Note: the PDK is modified. The flow below ran on ASAP7 with modified .lib files, in which the cells' delays, pin capacitances and power were randomly rescaled. The results are therefore not those of the original ASAP7. The other PDK files (.lef, .gds, wire RC) are unchanged.

## src/rtl/div_clock_monitor.sv

```systemverilog
// Receives a slow divided clock in the fast domain: synchronizes it, emits rise/fall
// enables, measures period and high time, and flags a missing slow clock.
module div_clock_monitor #(
   parameter int unsigned SYNC_STAGES = 2,
   parameter int unsigned COUNT_WIDTH = 20,
   parameter int unsigned TIMEOUT     = 1000000
) (
   input  logic                   clock,
   input  logic                   reset,
   input  logic                   slow_in,
   input  logic                   enable,
   output logic                   rise_pulse,
   output logic                   fall_pulse,
   output logic [COUNT_WIDTH-1:0] period,
   output logic [COUNT_WIDTH-1:0] high_time,
   output logic                   period_valid,
   output logic                   stalled
);

   localparam logic [COUNT_WIDTH-1:0] CNT_LAST = COUNT_WIDTH'(TIMEOUT - 1);
   localparam logic [COUNT_WIDTH-1:0] CNT_ONE  = COUNT_WIDTH'(1);

   // Reject parameter sets the counter or synchronizer cannot honour.
   if (SYNC_STAGES < 2) begin : g_bad_sync
      $error("div_clock_monitor: SYNC_STAGES must be at least 2");
   end
   if (TIMEOUT < 2 || longint'(TIMEOUT) > ((64'd1 << COUNT_WIDTH) - 64'd1)) begin : g_bad_timeout
      $error("div_clock_monitor: TIMEOUT out of range for COUNT_WIDTH");
   end

   typedef enum logic [1:0] {
      IDLE   = 2'd0,
      ARMED  = 2'd1,
      LOCKED = 2'd2
   } state_t;

   logic [SYNC_STAGES-1:0] sync_chain;
   logic                   prev;
   logic                   sync_val;
   logic                   rise_c;
   logic                   fall_c;

   state_t                 state;
   state_t                 state_next;
   logic [COUNT_WIDTH-1:0] cnt;
   logic [COUNT_WIDTH-1:0] cnt_next;
   logic [COUNT_WIDTH-1:0] period_next;
   logic [COUNT_WIDTH-1:0] high_next;
   logic                   valid_next;
   logic                   stalled_next;
   logic                   rise_next;
   logic                   fall_next;

   // Synchronizer chain plus the previous-value flop; runs regardless of enable.
   always_ff @(posedge clock or posedge reset) begin
      if (reset) begin
         sync_chain <= '0;
         prev       <= 1'b0;
      end else begin
         sync_chain <= {sync_chain[SYNC_STAGES-2:0], slow_in};
         prev       <= sync_val;
      end
   end

   assign sync_val = sync_chain[SYNC_STAGES-1];
   assign rise_c   = sync_val & ~prev;
   assign fall_c   = ~sync_val & prev;

   // State, counter and all registered outputs.
   always_ff @(posedge clock or posedge reset) begin
      if (reset) begin
         state        <= IDLE;
         cnt          <= '0;
         period       <= '0;
         high_time    <= '0;
         period_valid <= 1'b0;
         stalled      <= 1'b0;
         rise_pulse   <= 1'b0;
         fall_pulse   <= 1'b0;
      end else begin
         state        <= state_next;
         cnt          <= cnt_next;
         period       <= period_next;
         high_time    <= high_next;
         period_valid <= valid_next;
         stalled      <= stalled_next;
         rise_pulse   <= rise_next;
         fall_pulse   <= fall_next;
      end
   end

   // Next-state and capture logic; disable overrides everything except stall.
   always_comb begin
      state_next   = state;
      cnt_next     = cnt;
      period_next  = period;
      high_next    = high_time;
      valid_next   = period_valid;
      stalled_next = stalled;
      rise_next    = rise_c & enable;
      fall_next    = fall_c & enable;

      if (!enable) begin
         state_next = IDLE;
         cnt_next   = '0;
         valid_next = 1'b0;
      end else begin
         unique case (state)
            IDLE: begin
               cnt_next = '0;
               if (rise_c) begin
                  state_next   = ARMED;
                  stalled_next = 1'b0;
               end
            end
            ARMED, LOCKED: begin
               if (rise_c) begin
                  state_next   = LOCKED;
                  cnt_next     = '0;
                  period_next  = cnt + CNT_ONE;
                  valid_next   = 1'b1;
                  stalled_next = 1'b0;
               end else if (cnt == CNT_LAST) begin
                  // A rise on this same cycle would still be a legal period of TIMEOUT.
                  state_next   = IDLE;
                  cnt_next     = '0;
                  valid_next   = 1'b0;
                  stalled_next = 1'b1;
               end else begin
                  cnt_next = cnt + CNT_ONE;
               end
               if (fall_c) begin
                  high_next = cnt + CNT_ONE;
               end
            end
            default: begin
               state_next = IDLE;
               cnt_next   = '0;
            end
         endcase
      end
   end

endmodule

```

## config.mk

```make
export PLATFORM = asap7
export DESIGN_NAME = div_clock_monitor
export DESIGN_NICKNAME = d
export VERILOG_FILES = /design/src/rtl/div_clock_monitor.sv
export SDC_FILE = /design/constraint.sdc
export NUM_CORES = 1
export LEC_CHECK = 0
export CAP_MARGIN = 20
export CELL_PAD_IN_SITES_DETAIL_PLACEMENT = 0
export CELL_PAD_IN_SITES_GLOBAL_PLACEMENT = 1
export CORE_UTILIZATION = 48
export CORNER = TC
export CTS_BUF_LIST = BUFx4_ASAP7_75t_R
export CTS_CLUSTER_SIZE = 8
export DETAILED_ROUTE_END_ITERATION = 7
export DONT_BUFFER_PORTS = 1
export PLACE_DENSITY_LB_ADDON = 0.1
export REMOVE_ABC_BUFFERS = 1
export SLEW_MARGIN = 15
export SYNTH_ARGS = -nofsm -noshare
export SYNTH_HDL_FRONTEND = slang
export SYNTH_SLANG_ARGS = --single-unit
export TC_NLDM_LIB_FILES = /design/modified/asap7sc7p5t_AO_RVT_TT_nldm_211120.lib /design/modified/asap7sc7p5t_INVBUF_RVT_TT_nldm_220122.lib /design/modified/asap7sc7p5t_OA_RVT_TT_nldm_211120.lib /design/modified/asap7sc7p5t_SIMPLE_RVT_TT_nldm_211120.lib /design/modified/asap7sc7p5t_SEQ_RVT_TT_nldm_220123.lib
```

## constraint.sdc

```tcl
# times in ps, capacitances in fF
create_clock -name clock -period 289 [get_ports clock]
set_clock_uncertainty 15 [all_clocks]
set_input_delay 14.45 -clock clock [delete_from_list [all_inputs] [get_ports clock]]
set_output_delay 14.45 -clock clock [all_outputs]
set_load 1 [all_outputs]
```

## asap7_excerpts/config.mk

```make
# From asap7/config.mk (excerpt)
# A value set with ?= is a default, which the design's own settings replace.
export DONT_USE_CELLS          = *x1p*_ASAP7* *xp*_ASAP7*
export DONT_USE_CELLS          += SDF* ICG*
export IO_PLACER_H             ?= M4
export IO_PLACER_V             ?= M5
export MIN_ROUTING_LAYER       ?= M2
export MIN_CLK_ROUTING_LAYER   ?= M4
export MAX_ROUTING_LAYER       ?= M7
```

## asap7_excerpts/tech.lef

```lef
# From asap7/lef/asap7_tech_1x_201209.lef (excerpt)
LAYER M1
  TYPE ROUTING ;
  DIRECTION VERTICAL ;
  PITCH 0.036 ;
  WIDTH 0.018 ;
END M1
LAYER M2
  TYPE ROUTING ;
  DIRECTION HORIZONTAL ;
  WIDTH 0.018 ;
  PITCH 0.045 0.036 ;
END M2
LAYER M3
  TYPE ROUTING ;
  DIRECTION VERTICAL ;
  PITCH 0.036 ;
  WIDTH 0.018 ;
END M3
LAYER M4
  TYPE ROUTING ;
  DIRECTION HORIZONTAL ;
  PITCH 0.048 ;
  WIDTH 0.024 ;
END M4
LAYER M5
  TYPE ROUTING ;
  DIRECTION VERTICAL ;
  PITCH 0.048 ;
  WIDTH 0.024 ;
END M5
LAYER M6
  TYPE ROUTING ;
  DIRECTION HORIZONTAL ;
  PITCH 0.064 ;
  WIDTH 0.032 ;
END M6
LAYER M7
  TYPE ROUTING ;
  DIRECTION VERTICAL ;
  PITCH 0.064 ;
  WIDTH 0.032 ;
  TYPE ROUTING ;
  DIRECTION VERTICAL ;
END M7
# From asap7/lef/asap7sc7p5t_28_R_1x_220121a.lef (excerpt)
SITE asap7sc7p5t
  CLASS CORE ;
  SIZE 0.054 BY 0.270 ;
END asap7sc7p5t
```

## asap7_excerpts/setRC.tcl

```tcl
# From asap7/setRC.tcl (excerpt)
# Resistance in kohm and capacitance in fF, per um of wire. Final timing uses extracted values instead.
set_layer_rc -layer M2 -resistance 4.62311E-02 -capacitance 1.84542E-01
set_layer_rc -layer M3 -resistance 3.63251E-02 -capacitance 1.53955E-01
set_layer_rc -layer M4 -resistance 2.03083E-02 -capacitance 1.89434E-01
set_layer_rc -layer M5 -resistance 1.93005E-02 -capacitance 1.71593E-01
set_layer_rc -layer M6 -resistance 1.18619E-02 -capacitance 1.76146E-01
set_layer_rc -layer M7 -resistance 1.25311E-02 -capacitance 1.47030E-01
set_wire_rc -signal -resistance 3.23151E-02 -capacitance 1.73323E-01
set_wire_rc -clock -resistance 5.13971E-02 -capacitance 1.44549E-01
```

## asap7_excerpts/modified/cells.lib

```liberty
/* modified .lib (not the original values) */
/* An excerpt, not the whole library; the values are the modified ones that the flow read. Cells:
   for some kinds of gate, the type with the most instances after synthesis of run 1. It also covers
   part of the worst setup path after layout of run 1. Delay tables are given for some arcs of that
   path, cut to the rows and columns near its slews and loads. Further tables are examples, with
   their first few index points only. Units and nominal conditions, the same in each file, are given
   once. Other cells, attributes and tables are omitted. */
/* /design/modified/asap7sc7p5t_AO_RVT_TT_nldm_211120.lib (modified) */
library (asap7sc7p5t_AO_RVT_TT_nldm_211120) {
  delay_model : table_lookup;
  capacitive_load_unit (1,ff);
  leakage_power_unit : "1pW";
  time_unit : "1ps";
  voltage_unit : "1V";
  nom_voltage : 0.7;
  lu_table_template (delay_template_7x7_x1) {
    variable_1 : input_net_transition;
    variable_2 : total_output_net_capacitance;
  }
  cell (AO21x1_ASAP7_75t_R) {
    area : 0.08748;
    leakage_power () {
      value : 212.333;
    }
    pin (Y) {
      direction : output;
      function : "(A1 * A2) + (B)";
      timing () {
        related_pin : "A1";
        timing_sense : positive_unate;
        timing_type : combinational;
        cell_rise (delay_template_7x7_x1) {
          index_1 ("5, 10, 20");
          index_2 ("0.72, 1.44, 2.88");
          values ( \
            "11.6117, 13.8907, 18.032", \
            "12.3832, 14.6612, 18.7987", \
            "13.8005, 16.0809, 20.2268" \
          );
        }
      }
    }
    pin (A1) {
      direction : input;
      capacitance : 0.556025;
      rise_capacitance : 0.556025;
      fall_capacitance : 0.547479;
    }
    pin (A2) {
      direction : input;
      capacitance : 0.57002;
      rise_capacitance : 0.57002;
      fall_capacitance : 0.56961;
    }
    pin (B) {
      direction : input;
      capacitance : 0.570737;
      rise_capacitance : 0.56451;
      fall_capacitance : 0.570737;
    }
  }
}
/* /design/modified/asap7sc7p5t_INVBUF_RVT_TT_nldm_220122.lib (modified) */
library (asap7sc7p5t_INVBUF_RVT_TT_nldm_211120) {
  lu_table_template (delay_template_7x7_x1) {
    variable_1 : input_net_transition;
    variable_2 : total_output_net_capacitance;
  }
  power_lut_template (power_template_7x7_x1) {
    variable_1 : input_transition_time;
    variable_2 : total_output_net_capacitance;
  }
  cell (BUFx3_ASAP7_75t_R) {
    area : 0.08748;
    leakage_power () {
      value : 231.239;
    }
    pin (Y) {
      direction : output;
      function : "A";
    }
    pin (A) {
      direction : input;
      capacitance : 0.585519;
      rise_capacitance : 0.585519;
      fall_capacitance : 0.585496;
    }
  }
  cell (BUFx6f_ASAP7_75t_R) {
    area : 0.1458;
    pin (Y) {
      direction : output;
      function : "A";
      timing () {
        related_pin : "A";
        timing_sense : positive_unate;
        timing_type : combinational;
        cell_fall (delay_template_7x7_x1) {
          index_1 ("20, 40");
          index_2 ("2.88, 5.76");
          values ( \
            "25.7251, 28.4095", \
            "33.0012, 35.8188" \
          );
        }
      }
    }
    pin (A) {
      direction : input;
      capacitance : 1.11867;
      rise_capacitance : 1.11757;
      fall_capacitance : 1.11867;
    }
  }
  cell (INVx1_ASAP7_75t_R) {
    area : 0.04374;
    leakage_power () {
      value : 90.5511;
    }
    pin (Y) {
      direction : output;
      function : "!A";
      timing () {
        related_pin : "A";
        timing_sense : negative_unate;
        timing_type : combinational;
        cell_rise (delay_template_7x7_x1) {
          index_1 ("5, 10, 20");
          index_2 ("0.72, 1.44, 2.88");
          values ( \
            "7.04529, 10.0381, 15.887", \
            "8.87335, 11.8482, 17.6592", \
            "11.8251, 15.574, 21.5879" \
          );
        }
      }
      internal_power () {
        related_pin : "A";
        rise_power (power_template_7x7_x1) {
          index_1 ("5, 10, 20");
          index_2 ("0.72, 1.44");
          values ( \
            "0.114281, 0.117272", \
            "0.109263, 0.112084", \
            "0.107503, 0.109286" \
          );
        }
      }
    }
    pin (A) {
      direction : input;
      capacitance : 0.669522;
      rise_capacitance : 0.669522;
      fall_capacitance : 0.669219;
    }
  }
}
/* /design/modified/asap7sc7p5t_OA_RVT_TT_nldm_211120.lib (modified) */
library (asap7sc7p5t_OA_RVT_TT_nldm_211120) {
  lu_table_template (delay_template_7x7_x1) {
    variable_1 : input_net_transition;
    variable_2 : total_output_net_capacitance;
  }
  cell (OA21x2_ASAP7_75t_R) {
    area : 0.10206;
    leakage_power () {
      value : 254.285;
    }
    pin (Y) {
      direction : output;
      function : "(A1 * B) + (A2 * B)";
      timing () {
        related_pin : "A1";
        timing_sense : positive_unate;
        timing_type : combinational;
        cell_rise (delay_template_7x7_x1) {
          index_1 ("5, 10");
          index_2 ("1.44, 2.88, 5.76");
          values ( \
            "14.5141, 17.0518, 21.4563", \
            "15.5606, 18.0966, 22.4957" \
          );
        }
      }
    }
    pin (A1) {
      direction : input;
      capacitance : 0.538043;
      rise_capacitance : 0.530731;
      fall_capacitance : 0.538043;
    }
    pin (A2) {
      direction : input;
      capacitance : 0.567344;
      rise_capacitance : 0.566406;
      fall_capacitance : 0.567344;
    }
    pin (B) {
      direction : input;
      capacitance : 0.555474;
      rise_capacitance : 0.555474;
      fall_capacitance : 0.548158;
    }
  }
}
/* /design/modified/asap7sc7p5t_SIMPLE_RVT_TT_nldm_211120.lib (modified) */
library (asap7sc7p5t_SIMPLE_RVT_TT_nldm_211120) {
  lu_table_template (delay_template_7x7_x1) {
    variable_1 : input_net_transition;
    variable_2 : total_output_net_capacitance;
  }
  power_lut_template (power_template_7x7_x1) {
    variable_1 : input_transition_time;
    variable_2 : total_output_net_capacitance;
  }
  cell (AND2x2_ASAP7_75t_R) {
    area : 0.08748;
    leakage_power () {
      value : 248.645;
    }
    pin (Y) {
      direction : output;
      function : "(A * B)";
      internal_power () {
        related_pin : "B";
        rise_power (power_template_7x7_x1) {
          index_1 ("5, 10, 20");
          index_2 ("1.44, 2.88, 5.76");
          values ( \
            "0.194358, 0.203157, 0.212167", \
            "0.190604, 0.199306, 0.208522", \
            "0.183842, 0.188892, 0.19693" \
          );
        }
      }
    }
    pin (A) {
      direction : input;
      capacitance : 0.531659;
      rise_capacitance : 0.531659;
      fall_capacitance : 0.517113;
    }
    pin (B) {
      direction : input;
      capacitance : 0.578954;
      rise_capacitance : 0.578627;
      fall_capacitance : 0.578954;
    }
  }
  cell (AND4x2_ASAP7_75t_R) {
    area : 0.11664;
    pin (Y) {
      direction : output;
      function : "(A * B * C * D)";
      timing () {
        related_pin : "B";
        timing_sense : positive_unate;
        timing_type : combinational;
        cell_fall (delay_template_7x7_x1) {
          index_1 ("20, 40");
          index_2 ("1.44, 2.88");
          values ( \
            "24.223, 27.3487", \
            "30.8344, 34.0824" \
          );
        }
      }
    }
    pin (A) {
      direction : input;
      capacitance : 0.653512;
      rise_capacitance : 0.652447;
      fall_capacitance : 0.653512;
    }
    pin (B) {
      direction : input;
      capacitance : 0.606271;
      rise_capacitance : 0.606271;
      fall_capacitance : 0.594244;
    }
    pin (C) {
      direction : input;
      capacitance : 0.603551;
      rise_capacitance : 0.603551;
      fall_capacitance : 0.590077;
    }
    pin (D) {
      direction : input;
      capacitance : 0.622398;
      rise_capacitance : 0.622398;
      fall_capacitance : 0.608441;
    }
  }
  cell (NAND2x1_ASAP7_75t_R) {
    area : 0.08748;
    leakage_power () {
      value : 161.487;
    }
    pin (Y) {
      direction : output;
      function : "(!A) + (!B)";
      timing () {
        related_pin : "A";
        timing_sense : negative_unate;
        timing_type : combinational;
        cell_rise (delay_template_7x7_x1) {
          index_1 ("5, 10, 20");
          index_2 ("0.72, 1.44, 2.88");
          values ( \
            "9.6507, 12.4074, 17.7842", \
            "11.246, 14.0932, 19.4521", \
            "14.6482, 17.4417, 22.8669" \
          );
        }
      }
    }
    pin (A) {
      direction : input;
      capacitance : 1.00999;
      rise_capacitance : 1.00999;
      fall_capacitance : 0.97305;
    }
    pin (B) {
      direction : input;
      capacitance : 1.01014;
      rise_capacitance : 1.00862;
      fall_capacitance : 1.01014;
    }
  }
  cell (NOR2x1_ASAP7_75t_R) {
    area : 0.08748;
    leakage_power () {
      value : 123.915;
    }
    pin (Y) {
      direction : output;
      function : "(!A * !B)";
      timing () {
        related_pin : "A";
        timing_sense : negative_unate;
        timing_type : combinational;
        cell_rise (delay_template_7x7_x1) {
          index_1 ("5, 10");
          index_2 ("0.72, 1.44, 2.88");
          values ( \
            "9.97086, 12.985, 18.923", \
            "11.5862, 14.6242, 20.593" \
          );
        }
      }
    }
    pin (A) {
      direction : input;
      capacitance : 0.89121;
      rise_capacitance : 0.857731;
      fall_capacitance : 0.89121;
    }
    pin (B) {
      direction : input;
      capacitance : 0.90529;
      rise_capacitance : 0.90529;
      fall_capacitance : 0.903092;
    }
  }
  cell (OR3x2_ASAP7_75t_R) {
    area : 0.10206;
    pin (Y) {
      direction : output;
      function : "(A) + (B) + (C)";
      timing () {
        related_pin : "A";
        timing_sense : positive_unate;
        timing_type : combinational;
        cell_fall (delay_template_7x7_x1) {
          index_1 ("10, 20, 40");
          index_2 ("2.88, 5.76");
          values ( \
            "37.9103, 44.5326", \
            "40.5017, 47.1283", \
            "46.6006, 53.2146" \
          );
        }
      }
    }
    pin (A) {
      direction : input;
      capacitance : 0.520485;
      rise_capacitance : 0.520485;
      fall_capacitance : 0.519831;
    }
    pin (B) {
      direction : input;
      capacitance : 0.484979;
      rise_capacitance : 0.474972;
      fall_capacitance : 0.484979;
    }
    pin (C) {
      direction : input;
      capacitance : 0.510814;
      rise_capacitance : 0.500628;
      fall_capacitance : 0.510814;
    }
  }
  cell (OR4x1_ASAP7_75t_R) {
    area : 0.10206;
    leakage_power () {
      value : 97.7096;
    }
    pin (Y) {
      direction : output;
      function : "(A) + (B) + (C) + (D)";
    }
    pin (A) {
      direction : input;
      capacitance : 0.524634;
      rise_capacitance : 0.524634;
      fall_capacitance : 0.521398;
    }
    pin (B) {
      direction : input;
      capacitance : 0.485632;
      rise_capacitance : 0.476145;
      fall_capacitance : 0.485632;
    }
    pin (C) {
      direction : input;
      capacitance : 0.482044;
      rise_capacitance : 0.472586;
      fall_capacitance : 0.482044;
    }
    pin (D) {
      direction : input;
      capacitance : 0.499164;
      rise_capacitance : 0.488217;
      fall_capacitance : 0.499164;
    }
  }
  cell (OR4x2_ASAP7_75t_R) {
    area : 0.11664;
    pin (Y) {
      direction : output;
      function : "(A) + (B) + (C) + (D)";
      timing () {
        related_pin : "D";
        timing_sense : positive_unate;
        timing_type : combinational;
        cell_fall (delay_template_7x7_x1) {
          index_1 ("20, 40, 80");
          index_2 ("5.76, 11.52");
          values ( \
            "60.4721, 72.4576", \
            "63.8221, 75.8434", \
            "69.6292, 81.6375" \
          );
        }
      }
    }
    pin (A) {
      direction : input;
      capacitance : 0.522942;
      rise_capacitance : 0.522942;
      fall_capacitance : 0.522049;
    }
    pin (B) {
      direction : input;
      capacitance : 0.485388;
      rise_capacitance : 0.475075;
      fall_capacitance : 0.485388;
    }
    pin (C) {
      direction : input;
      capacitance : 0.482525;
      rise_capacitance : 0.472512;
      fall_capacitance : 0.482525;
    }
    pin (D) {
      direction : input;
      capacitance : 0.497849;
      rise_capacitance : 0.487023;
      fall_capacitance : 0.497849;
    }
  }
  cell (TIEHIx1_ASAP7_75t_R) {
    area : 0.04374;
    leakage_power () {
      value : 1.47308;
    }
    pin (H) {
      direction : output;
      function : "1";
    }
  }
  cell (XNOR2x2_ASAP7_75t_R) {
    area : 0.16038;
    leakage_power () {
      value : 506.189;
    }
    pin (Y) {
      direction : output;
      function : "(A * B) + (!A * !B)";
      timing () {
        related_pin : "A";
        timing_sense : positive_unate;
        timing_type : combinational;
        when : "B";
        cell_rise (delay_template_7x7_x1) {
          index_1 ("5, 10, 20");
          index_2 ("1.44, 2.88");
          values ( \
            "28.377, 33.166", \
            "29.8732, 34.6616", \
            "32.7864, 37.559" \
          );
        }
      }
    }
    pin (A) {
      direction : input;
      capacitance : 1.08937;
      rise_capacitance : 1.0846;
      fall_capacitance : 1.08937;
    }
    pin (B) {
      direction : input;
      capacitance : 1.05319;
      rise_capacitance : 1.05319;
      fall_capacitance : 0.936062;
    }
  }
}
/* /design/modified/asap7sc7p5t_SEQ_RVT_TT_nldm_220123.lib (modified) */
library (asap7sc7p5t_SEQ_RVT_TT_nldm_220123) {
  lu_table_template (delay_template_7x7) {
    variable_1 : input_net_transition;
    variable_2 : total_output_net_capacitance;
  }
  power_lut_template (passive_power_template_7x1) {
    variable_1 : input_transition_time;
  }
  cell (DFFASRHQNx1_ASAP7_75t_R) {
    area : 0.37908;
    leakage_power () {
      value : 510.742;
    }
    pin (QN) {
      direction : output;
      function : "IQN";
      timing () {
        related_pin : "CLK";
        timing_sense : non_unate;
        timing_type : rising_edge;
        cell_fall (delay_template_7x7) {
          index_1 ("10, 20, 40, 80");
          index_2 ("0.72, 1.44, 2.88");
          values ( \
            "36.1986, 40.1048, 46.1934", \
            "38.4481, 42.3553, 48.4452", \
            "42.2389, 46.1509, 52.2425", \
            "47.7322, 51.6571, 57.7504" \
          );
        }
      }
    }
    pin (CLK) {
      direction : input;
      capacitance : 0.416609;
      rise_capacitance : 0.416609;
      fall_capacitance : 0.414986;
      internal_power () {
        when : "(!D * !RESETN * !SETN * !QN)";
        rise_power (passive_power_template_7x1) {
          index_1 ("5, 10, 20");
          values ( \
            "0.392511, 0.388239, 0.381065" \
          );
        }
      }
    }
    pin (D) {
      direction : input;
      capacitance : 0.505511;
      rise_capacitance : 0.505511;
      fall_capacitance : 0.50288;
    }
    pin (RESETN) {
      direction : input;
      capacitance : 0.665811;
      rise_capacitance : 0.665811;
      fall_capacitance : 0.663592;
    }
    pin (SETN) {
      direction : input;
      capacitance : 0.971505;
      rise_capacitance : 0.969516;
      fall_capacitance : 0.971505;
    }
    ff (IQN,IQNN) {
      clear : "!SETN";
      clocked_on : "CLK";
      next_state : "!D";
      preset : "!RESETN";
    }
  }
}
```

# results with the modified .lib
# Word-level counts from Yosys, hierarchy flattened
# Index checks and enable logic that the tools add are counted.
word_totals:
  regBits: 69
  out_inout_bits: 44
  in_bits: 4
  word_cells: 51
op_classes:
  addsub: 1
  reduce_logical: 8
  n_eq_ne: 9
  bitwise: 6
  mux: 17
op_table:
  columns: ["operator", "count"]
  rows:
  - ["$mux 20", 4]
  - ["$add 20x1->20 const B", 1]
  - ["$eq 20x20->1 const B", 1]
  - ["$mux 2", 4]
  - ["$mux 1", 7]
  - ["$ne 3x3->1 const B", 2]
  - ["$reduce_and 3->1", 2]
  - ["$and 1x1->1", 4]
  - ["$ne 4x4->1 const B", 1]
  - ["$pmux 2 s2", 1]
  - ["$reduce_and 2->1", 2]
  - ["$reduce_and 4->1", 1]
  - ["$ne 3x1->1 const B", 1]
  - ["$eq 2x1->1 const B", 1]
  - ["$eq 2x2->1 const B", 1]
  - ["$logic_not 2->1", 1]
  - ["$ne 2x1->1 const B", 1]
  - ["$ne 2x2->1 const B", 1]
  - ["$not 1->1", 2]
  - ["$pmux 1 s2", 1]
  - ["$reduce_bool 2->1", 1]
  - ["$reduce_or 2->1", 1]

# Longest topological paths before layout
# Gate-level depths: netlist of run 1.
depth:
  ltp_word: 5
  depth_mapped: 6
  mapped_depth_nobuf: 4

# Least setup slack after synthesis of run 1
# OpenSTA, ideal clock, no wires.
synth_timing:
  path_kind: "register to register"
  start: "reg cnt[0]"
  end: "reg cnt[12]"
  path_stages_with_launch: 7
  required_time_ps: 259.7
  arrival_ps: 251.0
  slack_ps: 8.7
  period_less_slack_ps: 280.3
  path_buffers: 2
  setup_time_ps: 14.3
  path_cell_list: "DFFASRHQNx1 BUFx6f OR4x1 BUFx6f OR4x1 XOR2x2 AND3x1"
synth_between:
  elab_chain_cells: 5
  elab_cells_between_ends: 6
  classes_between: "add/sub: 1; eq/ne: 1; mux: 4"
synth_lines:
  columns: ["element", "line", "source"]
  rows:
  - ["start, declared", "45", "logic [COUNT_WIDTH-1:0] cnt;"]
  - ["start signal, assigned", "82", "cnt <= cnt_next;"]
  - ["$add 20x1->20 / $eq 20x20->1 (equally long branches)", "130, 123", null]
  - ["$mux 20 (*)", "123", "end else if (cnt == CNT_LAST) begin"]
  - ["$mux 20 (*)", "117", "if (rise_c) begin"]
  - ["$mux 20 (*)", "108", "unique case (state)"]
  - ["$mux 20 (*)", "103", "if (!enable) begin"]
  - ["via cnt_next[12]", "46", "logic [COUNT_WIDTH-1:0] cnt_next;"]
# Mark *: on every way through the listed nets, which the timed path passes. The rest lies on a longest branch.
# A chain may end at the register's enable or synchronous reset.

# Worst setup path after layout of run 1
layout_timing:
  start: "reg cnt[3]"
  end: "reg cnt[19]"
# The elaborated chain is that of the path after synthesis.

# Use of the excerpt's cells after synthesis of run 1
synth_cells_by_type:
  columns: ["lib_cell", "count", "total_area_um2"]
  rows:
  - ["DFFASRHQNx1", 69, 26.157]
  - ["INVx1", 65, 2.843]
  - ["AND2x2", 37, 3.237]
  - ["AO21x1", 25, 2.187]
  - ["OR4x1", 16, 1.633]
  - ["OA21x2", 10, 1.021]
  - ["BUFx3", 8, 0.700]
  - ["XNOR2x2", 5, 0.802]
  - ["NAND2x1", 5, 0.437]
  - ["NOR2x1", 5, 0.437]
  - ["BUFx6f", 2, 0.292]
  - ["AND4x2", 2, 0.233]
  - ["OR3x2", 1, 0.102]
  - ["TIEHIx1", 1, 0.044]
  - ["types not in the excerpt (18)", 83, 10.906]
  - ["total", 334, 51.030]

# Slew, load and delay along the final worst setup path of run 1
# Loads are pin plus wire capacitance. Wire resistance can move a delay away from a plain table lookup.
layout_launch:
  path_kind: "register to register"
  launch_clk_at_ps: 75.6
layout_arcs:
  columns: ["lib_cell", "arc", "edge_in_out", "wire_delay_in_ps", "input_slew_ps", "output_load_fF", "arc_delay_ps", "out_arrival_ps"]
  rows:
  - ["DFFASRHQNx1", "CLK -> QN", "rise -> fall", 0.0, 25.5, 1.72, 44.5, 120.1]
  - ["OR4x2", "D -> Y", "fall -> fall", 0.1, 20.2, 6.56, 61.6, 181.8]
  - ["BUFx6f", "A -> Y", "fall -> fall", 1.4, 37.1, 3.06, 32.1, 215.3]
  - ["OR3x2", "A -> Y", "fall -> fall", 0.1, 11.0, 4.96, 42.6, 258.1]
  - ["OR4x1", "C -> Y", "fall -> fall", 0.7, 28.7, 2.79, 50.9, 309.7]
  - ["AND4x2", "B -> Y", "fall -> fall", 0.1, 29.0, 0.65, 25.4, 335.2]
layout_path_end:
  arrival_ps: 335.3
  required_time_ps: 345.2
  slack_ps: 9.9

# results with the modified .lib
==> impl_results.md, run 1 <==
- Crit-path max cell delay: 62 ps
- Post-DP HPWL: between 600 and 700 µm
- DRT Pass-1 Iters: 4
- Reg area: 26.2 µm²
- Buf+Inv Stages, Crit Path: 1
- Pin count of the biggest net entering global routing: between 40 and 50
- First-pass GRT wire length: 1560 µm
- Die Height: roughly 12 µm
- Inserted Clock Buffers: 9
- Final Critical Period: 279 ps
- Vias per cell: roughly 6.4
- Max IR drop VDD: ~3.6 mV
- Crit Path Class: flop to flop
- DP Cell Count: around 480
- Async SR Flop Fraction: 100%
- I/O Pins: 48
- Worst hold path class: primary input to flop
- Final ANT Viol Nets: 0
- WL final: ~950 µm
- Core Area: 102 µm²
- R2R Setup Slk: 10 ps
- Starting Density: 49.8%
- Worst Tran Pin Value: 120 ps
- R2r endpoint: cnt[19]$_DFF_PP0_
- Seq cells post-synth: between 60 and 70
- Post-Synthesis Cells: roughly 330
- Chip Width: about 12 µm
- Crit path DAT: between 300 and 400 ps
- Vias in the first global route: roughly 3100
- Primary FF master, synth: DFFASRHQNx1
- Hold path depth: 5
- MaxCap Viol Count: 0
- Slowest cell on the critical path: OR4x2
- Final nets: approximately 430
- RSZ-0062 raised after global routing: no
- Antenna Cells: 0
- Share of cells above drive strength 1: 29.7%
- Crit-path cells: OR4x2 -> BUFx6f -> OR3x2 -> OR4x1 -> AND4x2
- GRT M4 Usage: under 10%
- Yosys cell types: 32
- Global routing M3 resource utilization: between 15 and 20%
- DIE AREA: ~150 µm²
- Mapped Area: approximately 51 µm²
- Grt peak-use layer: M2
- Status: finished clean
- M3 wire len: about 460 µm
- Final Setup Violations: 0
- Wl on M2: 361 µm
- Final Util: a little under three fifths
- Syn_area_per_cell: about 0.15 µm²
- Fin. Hold Viols: 0
- Power Density: 7910 nW/µm²
- Worst-path fanout max: 8
- Clk sinks: about 70
- Slew HR: a little over three fifths
- Delay-heaviest family, CP: simple AND/OR/NAND/NOR gates
- RR Startpoint: cnt[3]$_DFF_PP0_
- Area of the multi-input gates: just over 20 µm²
- GRT overflow: 0
- Worst setup EP type: flop
- Max frequency: approximately 3600 MHz
- Root Driver: BUFx4
- Row cnt: 37
- Ys Warns: 1
- Non-filler cells, final: ~510
- TritonCTS clock tree: done
- Clk slew on worst S/H paths: about 26 ps
- Clk buf depth: 2
- DRC: 0
- Leakage: approximately 68 nW
- GPL Wtd Cong: ~0.58
- Via count: 3265
- Startpoint types: flop
- Worst-Skew Late Latency: approximately 76 ps
- Routed M4 length: around 99 µm
- Hold path endpoint: sync_chain[0]$_DFF_PP0_
- R2R depth: 5
- Wire per inst: roughly 1.9 µm
- CP Data Required Time: around 350 ps
- DRT iter0 DRCs: 63
- Total track usage: 8.24%
- Fin crit share: between 90 and 100%
- Hold_sp: slow_in
- Global Route M2 Usage: 18.8%
- Port bufs: 0
- Post-synthesis sequential area ratio: approximately half
- Fill cell count: slightly above 600
- Htree depth: 3
- Slew Viols, Final: 0
- Area grow syn2layout: 15.5%
[worst max path at each step]
stage / from / end / slack, ps / cells after the start
final: cnt[3]$_DFF_PP0_ / cnt[19]$_DFF_PP0_ / 10 / 5
after global routing: cnt[3]$_DFF_PP0_ / cnt[19]$_DFF_PP0_ / 5 / 5
after CTS: cnt[3]$_DFF_PP0_ / cnt[19]$_DFF_PP0_ / 3 / 5
after global placement: cnt[3]$_DFF_PP0_ / cnt[16]$_DFF_PP0_ / 8 / 5
after floorplan: cnt[0]$_DFF_PP0_ / cnt[16]$_DFF_PP0_ / -16 / 4
after detailed placement: cnt[3]$_DFF_PP0_ / cnt[16]$_DFF_PP0_ / 7 / 5
[cells in the mapped netlist, types with 7 or more instances]
| cell type | instances | area [µm²] |
|---|---|---|
| AO21x1 | 25 | 2.19 |
| DFFASRHQNx1 | 69 | 26.2 |
| AND4x1 | 10 | 1.02 |
| AND2x2 | 37 | 3.24 |
| BUFx2 | 8 | 0.583 |
| OA21x2 | 10 | 1.02 |
| AO31x2 | 15 | 3.50 |
| BUFx3 | 8 | 0.700 |
| OR3x1 | 7 | 0.612 |
| INVx1 | 65 | 2.84 |
| AND3x1 | 16 | 1.40 |
| OR4x1 | 16 | 1.63 |
[registers in the layout, indices dropped and copies added, names as in the netlist, 2 cells and up]
| register | flops |
|---|---|
| cnt | 20 |
| high_time | 20 |
| period | 20 |
| state | 2 |
| sync_chain | 2 |
[worst min-delay path: cells and delay by family]
kind | cells | cell delay [ps]
buffers and inverters | 5 | 101
[per-layer routing]
layer | up-vias | part of all wire (%)
M1 | 1218 | -
M2 | 1834 | 38
M3 | 182 | 49
M4 | 31 | 10
M5 | 0 | 2.8
M6 | 0 | 0
M7 | - | 0
[where the power goes]
group / internal (mW) / switching (mW) / total [mW]
registers: 0.247 / 0.00350 / 0.251
clock network: 0.0885 / 0.0909 / 0.179
logic: 0.0139 / 0.0220 / 0.0359
[stage by stage]
step / area, µm² / hold WS [ps] / total power [mW] / worst slack (ps) / setup TNS (ps)
floorplan: 52.4 / -7.50 / 0.285 / -16.5 / -251
global route: 59.0 / 13.2 / 0.482 / 4.97 / 0
CTS: 58.9 / 12.2 / 0.470 / 3.42 / 0
finish: 59.0 / 15.7 / 0.466 / 9.91 / 0
global placement: 56.6 / -7.47 / 0.290 / 8.18 / 0
detailed placement: 56.6 / -7.46 / 0.291 / 7.33 / 0
[layout make-up]
| cell class | count | area share (%) |
|---|---|---|
| tie cells | 69 | 5.12 |
| well taps | 74 | 3.66 |
| inverters | 65 | 4.85 |
| clock buffers | 10 | 1.73 |
| multi-input cells | 181 | 34.6 |
| flip-flops and latches | 69 | 44.4 |
| clock inverters | 6 | 0.544 |
| repair buffers | 34 | 5.09 |
[layout by cell type, fill, tap and decap left out, drive strengths merged, types with 2 or more instances in the layout]
cell        n
INV        71
NOR3        2
AND4       12
OR2         4
BUF        44
AND2       37
OR5         2
NOR2        5
NAND2       5
AO21       25
AO22        2
TIEHI      69
OR3         8
XNOR2       6
AND3       16
XOR2        5
OA21       10
DFFASRHQN  69
AO32        3
AO31       15
OAI21       4
OR4        16
[timing repair]
item                       CTS  global route
hold endpoints to repair    91             0
resized for setup            0             1
setup buffers                0             0
setup endpoints to repair    0             3
hold buffers                14             0
[kinds of logic after synthesis]
kind of cell / after synthesis / synth area share (%)
AOI/OAI and AO/OA: 61 / 16.1
xor gates and xnor gates: 11 / 3.49
buffers and inverters: 83 / 8.66
DFF: 69 / 51.3
other: 1 / 0.0857
and+or+nand+nor: 109 / 20.4
No activity file was read; power rests on OpenSTA's default activity.
==> inputs of run 2 (changes only) <==
SETUP_SLACK_MARGIN = 10.0   (was not set)
# results with the modified .lib
==> impl_results.md, run 2 (synthesis gave the netlist of run 1 again) <==
- Status: finished clean
- Vias in the first global route: between 3000 and 4000
- P_sw: around 0.12 mW
- Chip Width: between 10 and 15 µm
- Starting Density: between 40 and 50%
- Leakage: a little under 70 nW
- DP Worst Slack: ~7.3 ps
- Clock power frac: 38.5%
- Regs by FF count: cnt (20), high_time (20), period (20)
- RR Startpoint: cnt[3]$_DFF_PP0_
- Port bufs: 0
- Final ANT Viol Nets: 0
- Htree depth: 3
- Via count: between 3000 and 4000
- Final Setup Violations: 0
- Max frequency: between 3000 and 4000 MHz
- Most frequent cells in the layout: 69 x DFFASRHQNx1, 69 x TIEHIx1, 68 x INVx1
- R2R depth: 5
- R2R Setup Slk: between 10 and 15 ps
- Internal: about 0.35 mW
- Final nets: 434
- Worst-Skew Late Latency: between 70 and 80 ps
- Die Height: between 10 and 15 µm
- Antenna Cells: 0
- Row cnt: 37
- Vias per cell: 6.44
- MaxCap Viol Count: 0
- TritonCTS clock tree: done
- Fin. Hold Viols: 0
- Worst Tran Pin Value: around 120 ps
- Total track usage: 8.24%
- DRC: 0
- Worst hold path class: primary input to flop
- Area grow syn2layout: 15.7%
- First-pass GRT wire length: ~1600 µm
- GPL Wtd Cong: between 0.5 and 0.6
- Pin count of the biggest net entering global routing: 46
- Root Driver: BUFx4
- Max IR drop VDD: roughly 3.6 mV
- CP Data Required Time: roughly 350 ps
- Wire per inst: roughly 1.9 µm
- Worst setup EP type: flop
- Clk sinks: 69
- I/O Pins: 48
- Crit Path Class: flop to flop
- Design Power: ~0.47 mW
- Sequential share of power: a little over half
- Crit path DAT: ~330 ps
- Slew Viols, Final: 0
- WL final: 954 µm
- DRT iter0 DRCs: 57
- Final Util: ~58%
- Worst-path fanout max: 8
- GRT overflow: 0
- Inserted Clock Buffers: 9
- Final Critical Period: around 270 ps
- DRT Pass-1 Iters: 4
- Final WS setup: ~14 ps
- Final Cell Area: between 50 and 60 µm²
- Worst Setup SP: cnt[3]$_DFF_PP0_
- Core Area: roughly 100 µm²
- Slew HR: between 60% and 70%
- DIE AREA: between 150 and 200 µm²
- Combinational share of power: under 10%
- Share of cells above drive strength 1: approximately 30%
- Clk buf depth: 2
- Net Sw Frac: between 20 and 25%
- Clk slew on worst S/H paths: roughly 25 ps
- Post-DP HPWL: between 600 and 700 µm
- Post-DP Area: 56.6 µm²
- Power Density: just under 8000 nW/µm²
- Startpoint types: flop
- Crit path to: cnt[19]$_DFF_PP0_
- R2r endpoint: cnt[19]$_DFF_PP0_
- Fin crit share: 95.0%
- RSZ-0062 raised after global routing: yes
## run 2: changes by cell type in the layout (fill, tap and decap cells not counted)
cell and delta:
OR4x2 +1, BUFx3 +1, OR4x1 -1
## run 2: area by class of cell
class / count / area, µm²
sequential: 69 / 26.2
timing repair buffer: 35 / 3.09
tap: 74 / 2.16
multi-input combinational: 181 / 20.4
inverter: 65 / 2.86
clock buffer: 10 / 1.02
clock inverter: 6 / 0.321
fill: 604 / 43.4
tie: 69 / 3.02
## run 2: metal layers
layer | global-route usage (%) | vias to the layer above | routed length [µm]
M1 | - | 1220 | -
M2 | 18.8 | 1840 | 364
M3 | 16.6 | 185 | 465
M4 | 3.14 | 31 | 97
M5 | 1.87 | 0 | 27
M6 | 0 | 0 | 0
M7 | 0 | - | 0
## run 2: per-stage QoR
step	hold slack, ps	cells	setup TNS, ps
after floorplan	-7.50	384	-251
after global placement	-7.47	478	0
after detailed placement	-7.46	478	0
after CTS	12.2	508	0
after global routing	13.2	509	0
final	15.7	509	0
## run 2: how the worst min path moves through the flow
| stage | startpoint | endpoint | depth (start not counted) |
|---|---|---|---|
| after detailed placement | slow_in | sync_chain[0]$_DFF_PP0_ | 0 |
| after global placement | slow_in | sync_chain[0]$_DFF_PP0_ | 0 |
| after CTS | slow_in | sync_chain[0]$_DFF_PP0_ | 5 |
| after floorplan | slow_in | sync_chain[0]$_DFF_PP0_ | 0 |
| after global routing | slow_in | sync_chain[0]$_DFF_PP0_ | 5 |
| final | slow_in | sync_chain[0]$_DFF_PP0_ | 5 |
## run 2: what timing repair did
| action | CTS | global route |
|---|---|---|
| gates resized for setup | 1 | 1 |
| pin swaps | 0 | 1 |
| setup buffers | 0 | 1 |
| hold buffers | 14 | 0 |
| hold endpoints to repair | 91 | 0 |
| setup endpoints to repair | 4 | 5 |
## run 2: worst max-delay path: stages, from the launching register on
cell	delay [ps]
DFFASRHQNx1	44
OR4x2	58
BUFx6f	31
OR3x2	43
OR4x1	51
AND4x2	25
## run 2: power groups by stage
stage / registers (mW) / clock network [mW] / logic (mW)
final: 0.251 / 0.179 / 0.0359
after global routing: 0.251 / 0.192 / 0.0389
after CTS: 0.251 / 0.183 / 0.0361
after detailed placement: 0.259 / 0 / 0.0317
after global placement: 0.259 / 0 / 0.0316
after floorplan: 0.259 / 0 / 0.0259
==> inputs of run 3 (changes only) <==
REMOVE_ABC_BUFFERS = not set   (was 1)
# results with the modified .lib
==> impl_results.md, run 3 (synthesis gave the netlist of run 1 again) <==
- Htree depth: 3
- DIE AREA: approximately 150 µm²
- Slew HR: a little under three fifths
- Pin count of the biggest net entering global routing: 40
- Clk slew on worst S/H paths: approximately 24 ps
- Most frequent cells in the layout: 69 x DFFASRHQNx1, 69 x TIEHIx1, 68 x INVx1
- Clock power frac: 36.4%
- Total Negative Setup Slacks: 0 ps
- DRC: 0
- Area grow syn2layout: 14.9%
- Post-DP HPWL: about 670 µm
- DRT Pass-1 Iters: 4
- RR Startpoint: cnt[0]$_DFF_PP0_
- Final Critical Period: 275 ps
- Vias per cell: about 6.6
- I/O Pins: 48
- Worst setup EP type: flop
- Sequential share of power: 55.6%
- Row cnt: 37
- Share of cells above drive strength 1: 29.3%
- Regs by FF count: cnt (20), high_time (20), period (20)
- Via count: 3321
- Worst Tran Pin Value: 143 ps
- Final ANT Viol Nets: 0
- Combinational share of power: 8.0%
- Wire per inst: 1.90 µm
- Clk sinks: 69
- TritonCTS clock tree: done
- Final nets: between 400 and 500
- Crit Path Class: flop to flop
- Final Cell Area: roughly 59 µm²
- Status: finished clean
- Reg area: 26.2 µm²
- CP Data Required Time: 336 ps
- Post-DP Area: approximately 56 µm²
- Root Driver: BUFx4
- R2R Setup Slk: between 10 and 15 ps
- Inserted Clock Buffers: 9
- GPL Wtd Cong: approximately 0.57
- Area of the multi-input gates: slightly above 20 µm²
- Crit path DAT: roughly 320 ps
- Startpoint types: flop
- RSZ-0062 raised after global routing: yes
- Antenna Cells: 0
- Port bufs: 0
- Clk buf depth: 2
- First-pass GRT wire length: between 1500 and 2000 µm
- MaxCap Viol Count: 0
- Worst-path fanout max: 6
- Starting Density: ~50%
- Internal: around 0.34 mW
- WL final: 956 µm
- Worst Setup SP: cnt[0]$_DFF_PP0_
- Vias in the first global route: around 3000
- Fill cell count: approximately 530
- P_sw: between 0.1 and 0.15 mW
- Chip Width: approximately 12 µm
- Power Density: slightly below 8000 nW/µm²
- Leakage: about 67 nW
- Net Sw Frac: between 20% and 30%
- Worst hold path class: primary input to asynchronous set/reset pin
- Total track usage: 8.12%
- Slew Viols, Final: 0
- Design Power: about 0.45 mW
- Max IR drop VDD: roughly 2.8 mV
- Worst-Skew Late Latency: between 70 and 80 ps
- Core Area: 102 µm²
- Max frequency: between 3000 and 4000 MHz
- Final Setup Violations: 0
- Worst hold slack: roughly 12 ps
- GRT overflow: 0
- DRT iter0 DRCs: 104
- Fin crit share: between 90% and 100%
- Fin. Hold Viols: 0
- Die Height: 12.3 µm
run 3: cell types whose count changed in the layout (fill, tap and decap cells not counted):
cell / delta
AND4x1: -1
AND4x2: +1
BUFx3: -4
BUFx4: -1
BUFx4f: +2
BUFx6f: -1
INVx2: +1
INVx3: -2
OR4x1: +1
OR4x2: -1
run 3: metrics by stage:
step           setup WS [ps]  util (%)  std cells
2_1_floorplan           12.6         -        402
3_3_place_gp            12.6      55.0        476
3_5_place_dp            9.48      55.0        476
4_1_cts                 13.3      57.1        504
5_1_grt                 8.75      57.2        504
6_report                14.2      57.2        504
run 3: cell type report:
class	count	share of cell area [%]
clock buffer	9	1.57
clock inverter	5	0.398
inverter	65	4.88
multi-input combinational	181	34.9
sequential	69	44.6
tap	74	3.68
tie	69	5.15
timing repair buffer	32	4.83
run 3: timing repair:
item / in CTS / in global routing
endpoints found under the hold margin: 85 / 0
gates resized for setup: 2 / 2
hold buffers: 14 / 0
endpoints found under the setup margin: 3 / 18
pin swaps: 0 / 1
setup buffers: 0 / 0
run 3: path summary, 6_finish.rpt:
kind,cells after the start,to
max,5,cnt[10]$_DFF_PP0_
max reg2reg,5,cnt[10]$_DFF_PP0_
min reg2reg,1,sync_chain[1]$_DFF_PP0_
min,5,high_time[15]$_DFFE_PP0P_
min in group clock,1,sync_chain[1]$_DFF_PP0_
max in group asynchronous,5,cnt[10]$_DFF_PP0_
run 3: power by group through the flow:
stage / Combinational [mW] / Sequential, mW / Clock, mW
2_1_floorplan: 0.0290 / 0.258 / 0
3_3_place_gp: 0.0315 / 0.259 / 0
3_5_place_dp: 0.0317 / 0.259 / 0
4_1_cts: 0.0361 / 0.251 / 0.166
5_1_grt: 0.0388 / 0.251 / 0.176
6_report: 0.0362 / 0.251 / 0.164
run 3: routing by layer:
layer  routed length, µm  part of all wire [%]  up-vias  global-route usage [%]
M4                    87                   9.1       44                    2.18
M7                     0                     0        -                       0
M1                     -                     -     1213                       -
M6                     0                     0        0                       0
M2                   372                    39     1870                    18.9
M5                    35                   3.7        0                    2.89
M3                   460                    48      194                    16.0
run 3: critical path, stage by stage, from the launching register on:
cell,delay [ps]
DFFASRHQNx1,42
OR4x2,61
BUFx6f,33
OR4x1,40
XNOR2x2,42
AND3x1,27
